--- src/rtl/muldiv_seq_core_pkg.sv ---
// Shared types and constants for the sequential Booth multiply / restoring divide core.
// Word types depend on the DW parameter, so each module declares its own.
package muldiv_seq_core_pkg;

  typedef enum logic [1:0] {
    IDLE = 2'd0,
    RUN  = 2'd1,
    DONE = 2'd2
  } state_e;

  localparam logic OP_MUL = 1'b0;
  localparam logic OP_DIV = 1'b1;

endpackage

--- src/rtl/muldiv_seq_core_step.sv ---
// One combinational iteration of the {A/R, Q, Q-1} register.
// Performs a radix-2 Booth multiply step or a restoring divide step.
module muldiv_step
  import muldiv_seq_core_pkg::*;
#(
  parameter int DW = 8
) (
  input  logic          op_i,
  input  logic [DW:0]   acc_i,
  input  logic [DW-1:0] q_i,
  input  logic          qm1_i,
  input  logic [DW:0]   opnd_i,
  output logic [DW:0]   acc_o,
  output logic [DW-1:0] q_o,
  output logic          qm1_o
);

  typedef logic [DW:0] ext_t;

  ext_t sum;
  ext_t rs;
  ext_t diff;

  always_comb begin
    sum   = acc_i;
    rs    = '0;
    diff  = '0;
    acc_o = acc_i;
    q_o   = q_i;
    qm1_o = qm1_i;
    if (op_i == OP_MUL) begin
      case ({q_i[0], qm1_i})
        2'b01:   sum = acc_i + opnd_i;
        2'b10:   sum = acc_i - opnd_i;
        default: sum = acc_i;
      endcase
      // Arithmetic right shift of the whole {A,Q,Q-1} chain.
      acc_o = {sum[DW], sum[DW:1]};
      q_o   = {sum[0], q_i[DW-1:1]};
      qm1_o = q_i[0];
    end else begin
      rs   = {acc_i[DW-1:0], q_i[DW-1]};
      diff = rs - opnd_i;
      if (diff[DW]) begin
        acc_o = rs;
        q_o   = {q_i[DW-2:0], 1'b0};
      end else begin
        acc_o = diff;
        q_o   = {q_i[DW-2:0], 1'b1};
      end
      qm1_o = 1'b0;
    end
  end

endmodule

--- src/rtl/muldiv_seq_core.sv ---
// Self-sequenced signed multiply / unsigned divide engine with start/done handshake.
// One iteration per clock; results held in output registers until the next start.
module muldiv_seq_core
  import muldiv_seq_core_pkg::*;
#(
  parameter int DW = 8,
  parameter int CW = $clog2(DW) + 1
) (
  input  logic            clk,
  input  logic            rst,
  input  logic            start,
  input  logic            op,
  input  logic [DW-1:0]   a,
  input  logic [DW-1:0]   b,
  output logic            busy,
  output logic            done,
  output logic [2*DW-1:0] product,
  output logic [DW-1:0]   quotient,
  output logic [DW-1:0]   remainder,
  output logic            div_zero
);

  typedef logic [DW-1:0]   word_t;
  typedef logic [2*DW-1:0] dword_t;
  typedef logic [DW:0]     ext_t;

  state_e        state_q;
  logic [CW-1:0] cnt_q;
  logic          op_q;
  ext_t          acc_q, acc_d;
  word_t         q_q, q_d;
  logic          qm1_q, qm1_d;
  ext_t          m_q;
  logic          busy_q, done_q, div_zero_q;
  dword_t        prod_q;
  word_t         quot_q, rem_q;

  muldiv_step #(.DW(DW)) u_step (
    .op_i   (op_q),
    .acc_i  (acc_q),
    .q_i    (q_q),
    .qm1_i  (qm1_q),
    .opnd_i (m_q),
    .acc_o  (acc_d),
    .q_o    (q_d),
    .qm1_o  (qm1_d)
  );

  always_ff @(posedge clk or negedge rst) begin
    if (!rst) begin
      state_q    <= IDLE;
      cnt_q      <= '0;
      op_q       <= OP_MUL;
      acc_q      <= '0;
      q_q        <= '0;
      qm1_q      <= 1'b0;
      m_q        <= '0;
      busy_q     <= 1'b0;
      done_q     <= 1'b0;
      div_zero_q <= 1'b0;
      prod_q     <= '0;
      quot_q     <= '0;
      rem_q      <= '0;
    end else begin
      case (state_q)
        IDLE: begin
          if (start) begin
            op_q       <= op;
            cnt_q      <= '0;
            busy_q     <= 1'b1;
            div_zero_q <= 1'b0;
            if (op == OP_DIV && b == '0) begin
              // No iterations needed: publish the divide-by-zero result at once.
              state_q    <= DONE;
              done_q     <= 1'b1;
              prod_q     <= '0;
              quot_q     <= '1;
              rem_q      <= a;
              div_zero_q <= 1'b1;
            end else begin
              state_q <= RUN;
              acc_q   <= '0;
              q_q     <= a;
              qm1_q   <= 1'b0;
              m_q     <= (op == OP_MUL) ? {b[DW-1], b} : {1'b0, b};
            end
          end
        end
        RUN: begin
          acc_q <= acc_d;
          q_q   <= q_d;
          qm1_q <= qm1_d;
          cnt_q <= cnt_q + CW'(1);
          if (cnt_q == CW'(DW - 1)) begin
            state_q <= DONE;
            done_q  <= 1'b1;
            if (op_q == OP_MUL) begin
              prod_q <= {acc_d[DW-1:0], q_d};
              quot_q <= '0;
              rem_q  <= '0;
            end else begin
              prod_q <= '0;
              quot_q <= q_d;
              rem_q  <= acc_d[DW-1:0];
            end
          end
        end
        DONE: begin
          state_q <= IDLE;
          done_q  <= 1'b0;
          busy_q  <= 1'b0;
        end
        default: state_q <= IDLE;
      endcase
    end
  end

  assign busy      = busy_q;
  assign done      = done_q;
  assign product   = prod_q;
  assign quotient  = quot_q;
  assign remainder = rem_q;
  assign div_zero  = div_zero_q;

endmodule

--- config.mk ---
export PLATFORM = ihp-sg13g2
export DESIGN_NAME = muldiv_seq_core
export DESIGN_NICKNAME = d
export VERILOG_FILES = /design/src/rtl/muldiv_seq_core_pkg.sv /design/src/rtl/muldiv_seq_core_step.sv /design/src/rtl/muldiv_seq_core.sv
export SDC_FILE = /design/constraint.sdc
export NUM_CORES = 1
export LEC_CHECK = 0
export BUFFER_PORTS_ARGS = -buffer_cell sg13g2_buf_4
export CAP_MARGIN = 20
export CORE_MARGIN = 24
export CORE_UTILIZATION = 35
export CTS_CLUSTER_DIAMETER = 50
export CTS_CLUSTER_SIZE = 6
export DETAILED_ROUTE_END_ITERATION = 10
export GPL_TIMING_DRIVEN = 0
export PLACE_DENSITY = 0.55
export SLEW_MARGIN = 20
export SYNTH_ARGS = -nofsm -noshare
export SYNTH_HDL_FRONTEND = slang
export SYNTH_SLANG_ARGS = --single-unit
--- constraint.sdc ---
create_clock -name clk -period 6.2 [get_ports clk]
set_input_delay 0.62 -clock clk [delete_from_list [all_inputs] [get_ports clk]]
set_output_delay 0.62 -clock clk [all_outputs]
set_load 0.01 [all_outputs]
==> results_dict.tcl, run 1 <==
set metrics [dict create \
    outcome "complete, but fails checks" \
    violations "fanout limit" \
    grt_max_degree 17 \
    setup_viol 0 \
    drv_fanout 1 \
    grt_busiest_layer "Metal2" \
    netlist_instances 551 \
    synth_cell_types 33 \
    r2r_end "acc_q[7]" \
    syn-num-nets 571 \
    grt_pass1_vias 4251 \
    slowest_delay_ns 0.23 \
    crit_path_top_delay_cell "or4_1" \
    gp_congestion 0.514 \
    maxCapViolCount 0 \
    via_count 4107 \
    grt_usage 0.0630 \
    layout.nets 689 \
    crit_type "flop to flop" \
    worstSetupPathDepth 15 \
    htreeDepth 4 \
    vias_per_cell 6.06 \
    metal3_length_um 8840 \
    clk_latency_ns 0.30 \
    antenna_found_initial 0 \
    grt_overflow 0 \
    clock_sinks 69 \
    antenna_cells 0 \
    reg2reg_from "m_q[1]" \
    die_x_um 200 \
    ant_nets 0 \
    area_growth_pct 23.8 \
    max_freq_ghz 0.379 \
    gr-usage-metal3 0.109 \
    drc_errors 0 \
    wl_metal4_um 374 \
    cts_root_buf "buf_8" \
    required_ns 6.37 \
    hold_viol 0 \
    worst_pin_slew_ns 0.327 \
    num_rows 39 \
    die_h_um 200 \
    port_buffers 54 \
    tap_cells 0 \
    slew_viol_final 0 \
    clockBufferDepth 2 \
    firstDrtPassIters 4 \
    crit_chain "buf_8, buf_1, or4_1, buf_4, buf_1, o21ai_1, xor2_1, a221oi_1, a21oi_2, nand4_1, nand4_1, xnor2_1, a221oi_1, mux2_1, a22oi_1" \
    wire_per_inst_um 27.1 \
    postCtsHoldBufs 0 \
    critPathLaunch "m_q[1]" \
    ys_ff_latch 69 \
    critPathCaptureType "flop" \
    critPathCapture "acc_q[7]" \
    setup.worst_path.start_class "flop" \
    min-delay-path-class "flop to flop" \
    dpl.hpwl_um 14900 \
    layout_commonest_cell "buf_1" \
    cp.arrival_ns 2.80 \
    syn_avg_cell_area_um2 14.6 \
    drive_above_1_share 0.136 \
    layout_common_cells "buf_1 (78), dfrbpq_1 (69), inv_1 (61), buf_4 (58), nand2_1 (56)" \
    start_util 0.361 \
    r2r_cells 15 \
    cts_resized 0 \
    fin_crit_sh 0.426 \
    crit_fanout 8 \
    path_clk_slew_ns 0.03 \
    critical-path-top-delay-family "compound AO/OA/AOI/OAI gates" \
    skew_ns 0.0107 \
    core_area_mm2 0.0223 \
    ys_warn_count 1 \
    drtIter0Drc 191 \
    regToRegSetupSlack_ns 3.56 \
    wl_metal2_um 9160 \
    postCtsSetupRepairBufs 0 \
    drt_wl_total_um 18400 \
    rsz0062_at_grt "no" \
    numCtsBuffers 17 \
    use_metal2 0.145 \
    grt_pass1_wl_um 28400 \
    netlist_area_mm2 0.00805 \
    synth_ff_type "dfrbpq_1" \
    slew-limit-headroom 0.870 \
    setup_tns_ns 0 \
    min_period_ns 2.64 \
    fp.dieArea_mm2 0.0399 \
    fill_cells 1369 \
    cts_tree "built" \
    path_buf_inv 4 \
    synth-seq-area-share 0.420 \
    metal4_usage 0.000899 \
    boundaryPins 55 \
]
## metal layers
layer   share of wire  vias to the layer above
Metal5              0                        -
Metal4          0.020                        0
Metal1              -                     2181
Metal3           0.48                       68
Metal2           0.50                     1858
## worst min path at each step
stage,start,end,slack (ns),cells past startpoint
global route,remainder[5],remainder[5],0.31,2
detailed placement,remainder[7],remainder[7],0.28,2
global placement,remainder[7],remainder[7],0.28,2
CTS,remainder[7],remainder[7],0.29,2
finish,product[15],product[15],0.29,2
floorplan,q_q[7],product[6],0.28,2
## sequential cells by signal (all words and copies together) (netlist names)
| register | count |
|---|---|
| acc_q | 9 |
| busy | 1 |
| cnt_q | 4 |
| div_zero | 1 |
| done | 1 |
| m_q | 9 |
| op_q | 1 |
| product | 16 |
| q_q | 8 |
| qm1_q | 1 |
| quotient | 8 |
| remainder | 8 |
| state_q | 2 |
## logic make-up after synthesis
family / count (synthesis) / share of synthesized area
compound gates: 123 / 0.157
flops: 69 / 0.420
buf+inv: 93 / 0.0793
simple gates: 217 / 0.245
mux: 24 / 0.0541
xor+xnor: 25 / 0.0451
## area by class of cell
type | count | area, um2 | share of cell area
clock inverters | 11 | 59.9 | 0.00601
clock buffers | 17 | 749 | 0.0752
repair buffers | 99 | 1110 | 0.111
plain buffers | 43 | 367 | 0.0368
multi-input cells | 389 | 4030 | 0.404
inverters | 50 | 272 | 0.0273
flip-flops and latches | 69 | 3380 | 0.339
## worst min-delay path: stages, from the launching register on
cell      delay [ns]
dfrbpq_1        0.18
nand2_1         0.04
o21ai_1         0.04
## Yosys cell counts (4+ instances only)
master     n  area share
a22oi_1   25       0.034
nor4_1     9       0.012
a21oi_1   26       0.029
o21ai_1   50       0.056
nand4_1    8       0.011
mux2_1    24       0.054
nand2_1   56       0.050
nand3_1   28       0.032
or2_1      4      0.0045
and2_1    16       0.018
buf_2      5      0.0056
a21o_1    11       0.017
a221oi_1   8       0.014
nand2b_1  17       0.019
or3_1      8       0.013
buf_4      4      0.0072
or4_1      4      0.0072
nor2_1    34       0.031
inv_1     50       0.034
xor2_1     5      0.0090
xnor2_1   20       0.036
buf_1     33       0.030
nor2b_1    9       0.010
dfrbpq_1  69        0.42
and3_1     4      0.0063
nor3_1     9       0.010
## per-stage QoR
step                      cell area (um2)  worst slack (ns)  hold slack, ns  instances  utilization
after global routing                 9970              3.34           0.314        678        0.447
after floorplan                      8050              4.22           0.285        551            -
final                                9970              3.56           0.290        678        0.447
after CTS                            9970              3.53           0.292        678        0.447
after detailed placement             9160              3.57           0.283        650        0.411
after global placement               8830              3.71           0.280        605        0.396
Power of run 1 is not shown: default switching activity piles up to over one toggle a cycle in this logic, so the estimate is an artifact.
==> run 2, diff against run 1 <==
==> constraint.sdc (replaced) <==
create_clock -name clk -period 2.65 [get_ports clk]
set_input_delay 0.265 -clock clk [delete_from_list [all_inputs] [get_ports clk]]
set_output_delay 0.265 -clock clk [all_outputs]
set_load 0.01 [all_outputs]
==> run 2 against run 1 <==
The flow still finishes with violations (fanout limit). Non-clock buffer count increased by 4. Worst hold slack worse by 0.13 ns. Clock-buffer cell count unchanged. Sequential share of layout area is 0.18 points lower. Maximum frequency is 6.0% higher. Register-to-register slack worse by 3.4 ns. Final area rose by 0.55%. Die area stayed put. Setup slack lost 3.4 ns.
==> results_dict.tcl, run 2 (synthesis gave the netlist of run 1 again) <==
set metrics [dict create \
    ant_nets 0 \
    dp_slack_ns 0.0219 \
    slew-limit-headroom 0.870 \
    htreeDepth 4 \
    cts_tree "built" \
    maxCapViolCount 0 \
    max_freq_ghz 0.402 \
    setup_tns_ns 0 \
    instances_no_fill 682 \
    multi_input_area_mm2 0.00404 \
    dpl.hpwl_um 14900 \
    drv_fanout 1 \
    largest_register_ffs 16 \
    worst_pin_slew_ns 0.326 \
    dp_cells 650 \
    drc_errors 0 \
    cp.arrival_ns 2.65 \
    worst_path_most_repeated_cell "buf_4" \
    crit_chain "buf_8, buf_4, or4_1, buf_4, buf_4, o21ai_1, xor2_1, buf_1, buf_1, nor2_1, nor2_1, nand4_1, nand4_1, xnor2_1, a221oi_1, mux2_1, a22oi_1" \
    num_rows 39 \
    grt_pass1_vias 4255 \
    required_ns 2.82 \
    drtIter0Drc 204 \
    min_period_ns 2.49 \
    worst_slack_ns 0.161 \
    wire_per_inst_um 27.0 \
    clockBufferDepth 2 \
    fin_crit_sh 0.939 \
    fp.dieArea_mm2 0.0399 \
    layout.nets 693 \
    fill_cells 1367 \
    gp_congestion 0.514 \
    layout_commonest_cell "buf_1" \
    clock_sinks 69 \
    start_util 0.361 \
    grt_usage 0.0631 \
    grt_overflow 0 \
    area_growth_pct 24.5 \
    cts_root_buf "buf_8" \
    firstDrtPassIters 4 \
    via_count 4118 \
    crit_fanout 8 \
    slowest_delay_ns 0.24 \
    die_h_um 200 \
    clk_latency_ns 0.30 \
    layout_common_cells "buf_1 (80), dfrbpq_1 (69), inv_1 (61), buf_4 (60), nand2_1 (56)" \
    tap_cells 0 \
    slew_viol_final 0 \
    antenna_cells 0 \
    boundaryPins 55 \
    grt_max_degree 17 \
    outcome "complete, but fails checks" \
    setup_viol 0 \
    antenna_found_initial 0 \
    critPathCaptureType "flop" \
    postCtsHoldBufs 0 \
    skew_ns 0.00935 \
    path_clk_slew_ns 0.03 \
    port_buffers 54 \
    crit_type "flop to flop" \
    numCtsBuffers 17 \
    violations "fanout limit" \
    setup.worst_path.start_class "flop" \
    die_x_um 200 \
    drive_above_1_share 0.139 \
    hold_viol 0 \
    vias_per_cell 6.04 \
    drt_wl_total_um 18400 \
    crit_path_top_delay_cell "a221oi_1" \
    core_area_mm2 0.0223 \
    seqCellArea_mm2 0.00338 \
    min-delay-path-class "primary input to flop" \
    grt_pass1_wl_um 28400 \
]
## run 2: cell types whose count changed in the layout (fill, tap and decap cells not counted)
cell    previous run  this run
nor4_2             2         3
buf_1             78        80
buf_4             58        60
nor4_1             9         8
## run 2: repair_timing
item / 4_1_cts / 5_1_grt
pin swaps: 0 / 8
setup endpoints to repair: 1 / 5
setup buffers: 2 / 2
resized for setup: 0 / 5
## run 2: metal layers
metal   vias up  global-route usage  part of all wire  routed length, um
Metal5        -                   0                 0                  0
Metal4        0            0.000899             0.021                392
Metal3       70               0.109              0.48               8880
Metal2     1859               0.146              0.50               9120
Metal1     2189                   -                 -                  -
## run 2: area by class of cell
cell class | instances | share of cell area
plain buffers | 43 | 0.0366
flip-flops and latches | 69 | 0.337
multi-input cells | 389 | 0.403
clock buffers | 17 | 0.0748
clock inverters | 11 | 0.00597
repair buffers | 103 | 0.115
inverters | 50 | 0.0271
## run 2: path summary, 6_finish.rpt
check | startpoint | endpoint | slack, ns | cells after the start
hold / removal | b[7] | m_q[8] | 0.16 | 3
setup / recovery | m_q[1] | acc_q[7] | 0.16 | 17
min in group asynchronous | rst | m_q[3] | 0.38 | 2
max in group asynchronous | rst | quotient[0] | 1.60 | 5
hold reg to reg | product[15] | product[15] | 0.29 | 2
setup reg to reg | m_q[1] | acc_q[7] | 0.16 | 17
## run 2: worst max-delay path: cells and delay by family, from the launching register on
family                    cells  cell delay (ns)
muxes                         1             0.24
AOI/OAI and AO/OA             3             0.46
and+or+nand+nor               5             0.64
DFF                           1             0.18
xor gates and xnor gates      2             0.33
buffers and inverters         6             0.51
## run 2: through the flow
step	hold WS, ns	utilization	cell area, um2
4_1_cts	0.144	0.448	9980
2_1_floorplan	0.285	-	8050
5_1_grt	0.151	0.450	10000
3_3_place_gp	0.280	0.396	8830
6_report	0.162	0.450	10000
3_5_place_dp	0.283	0.411	9160
Power of run 2 is left out for the same reason.
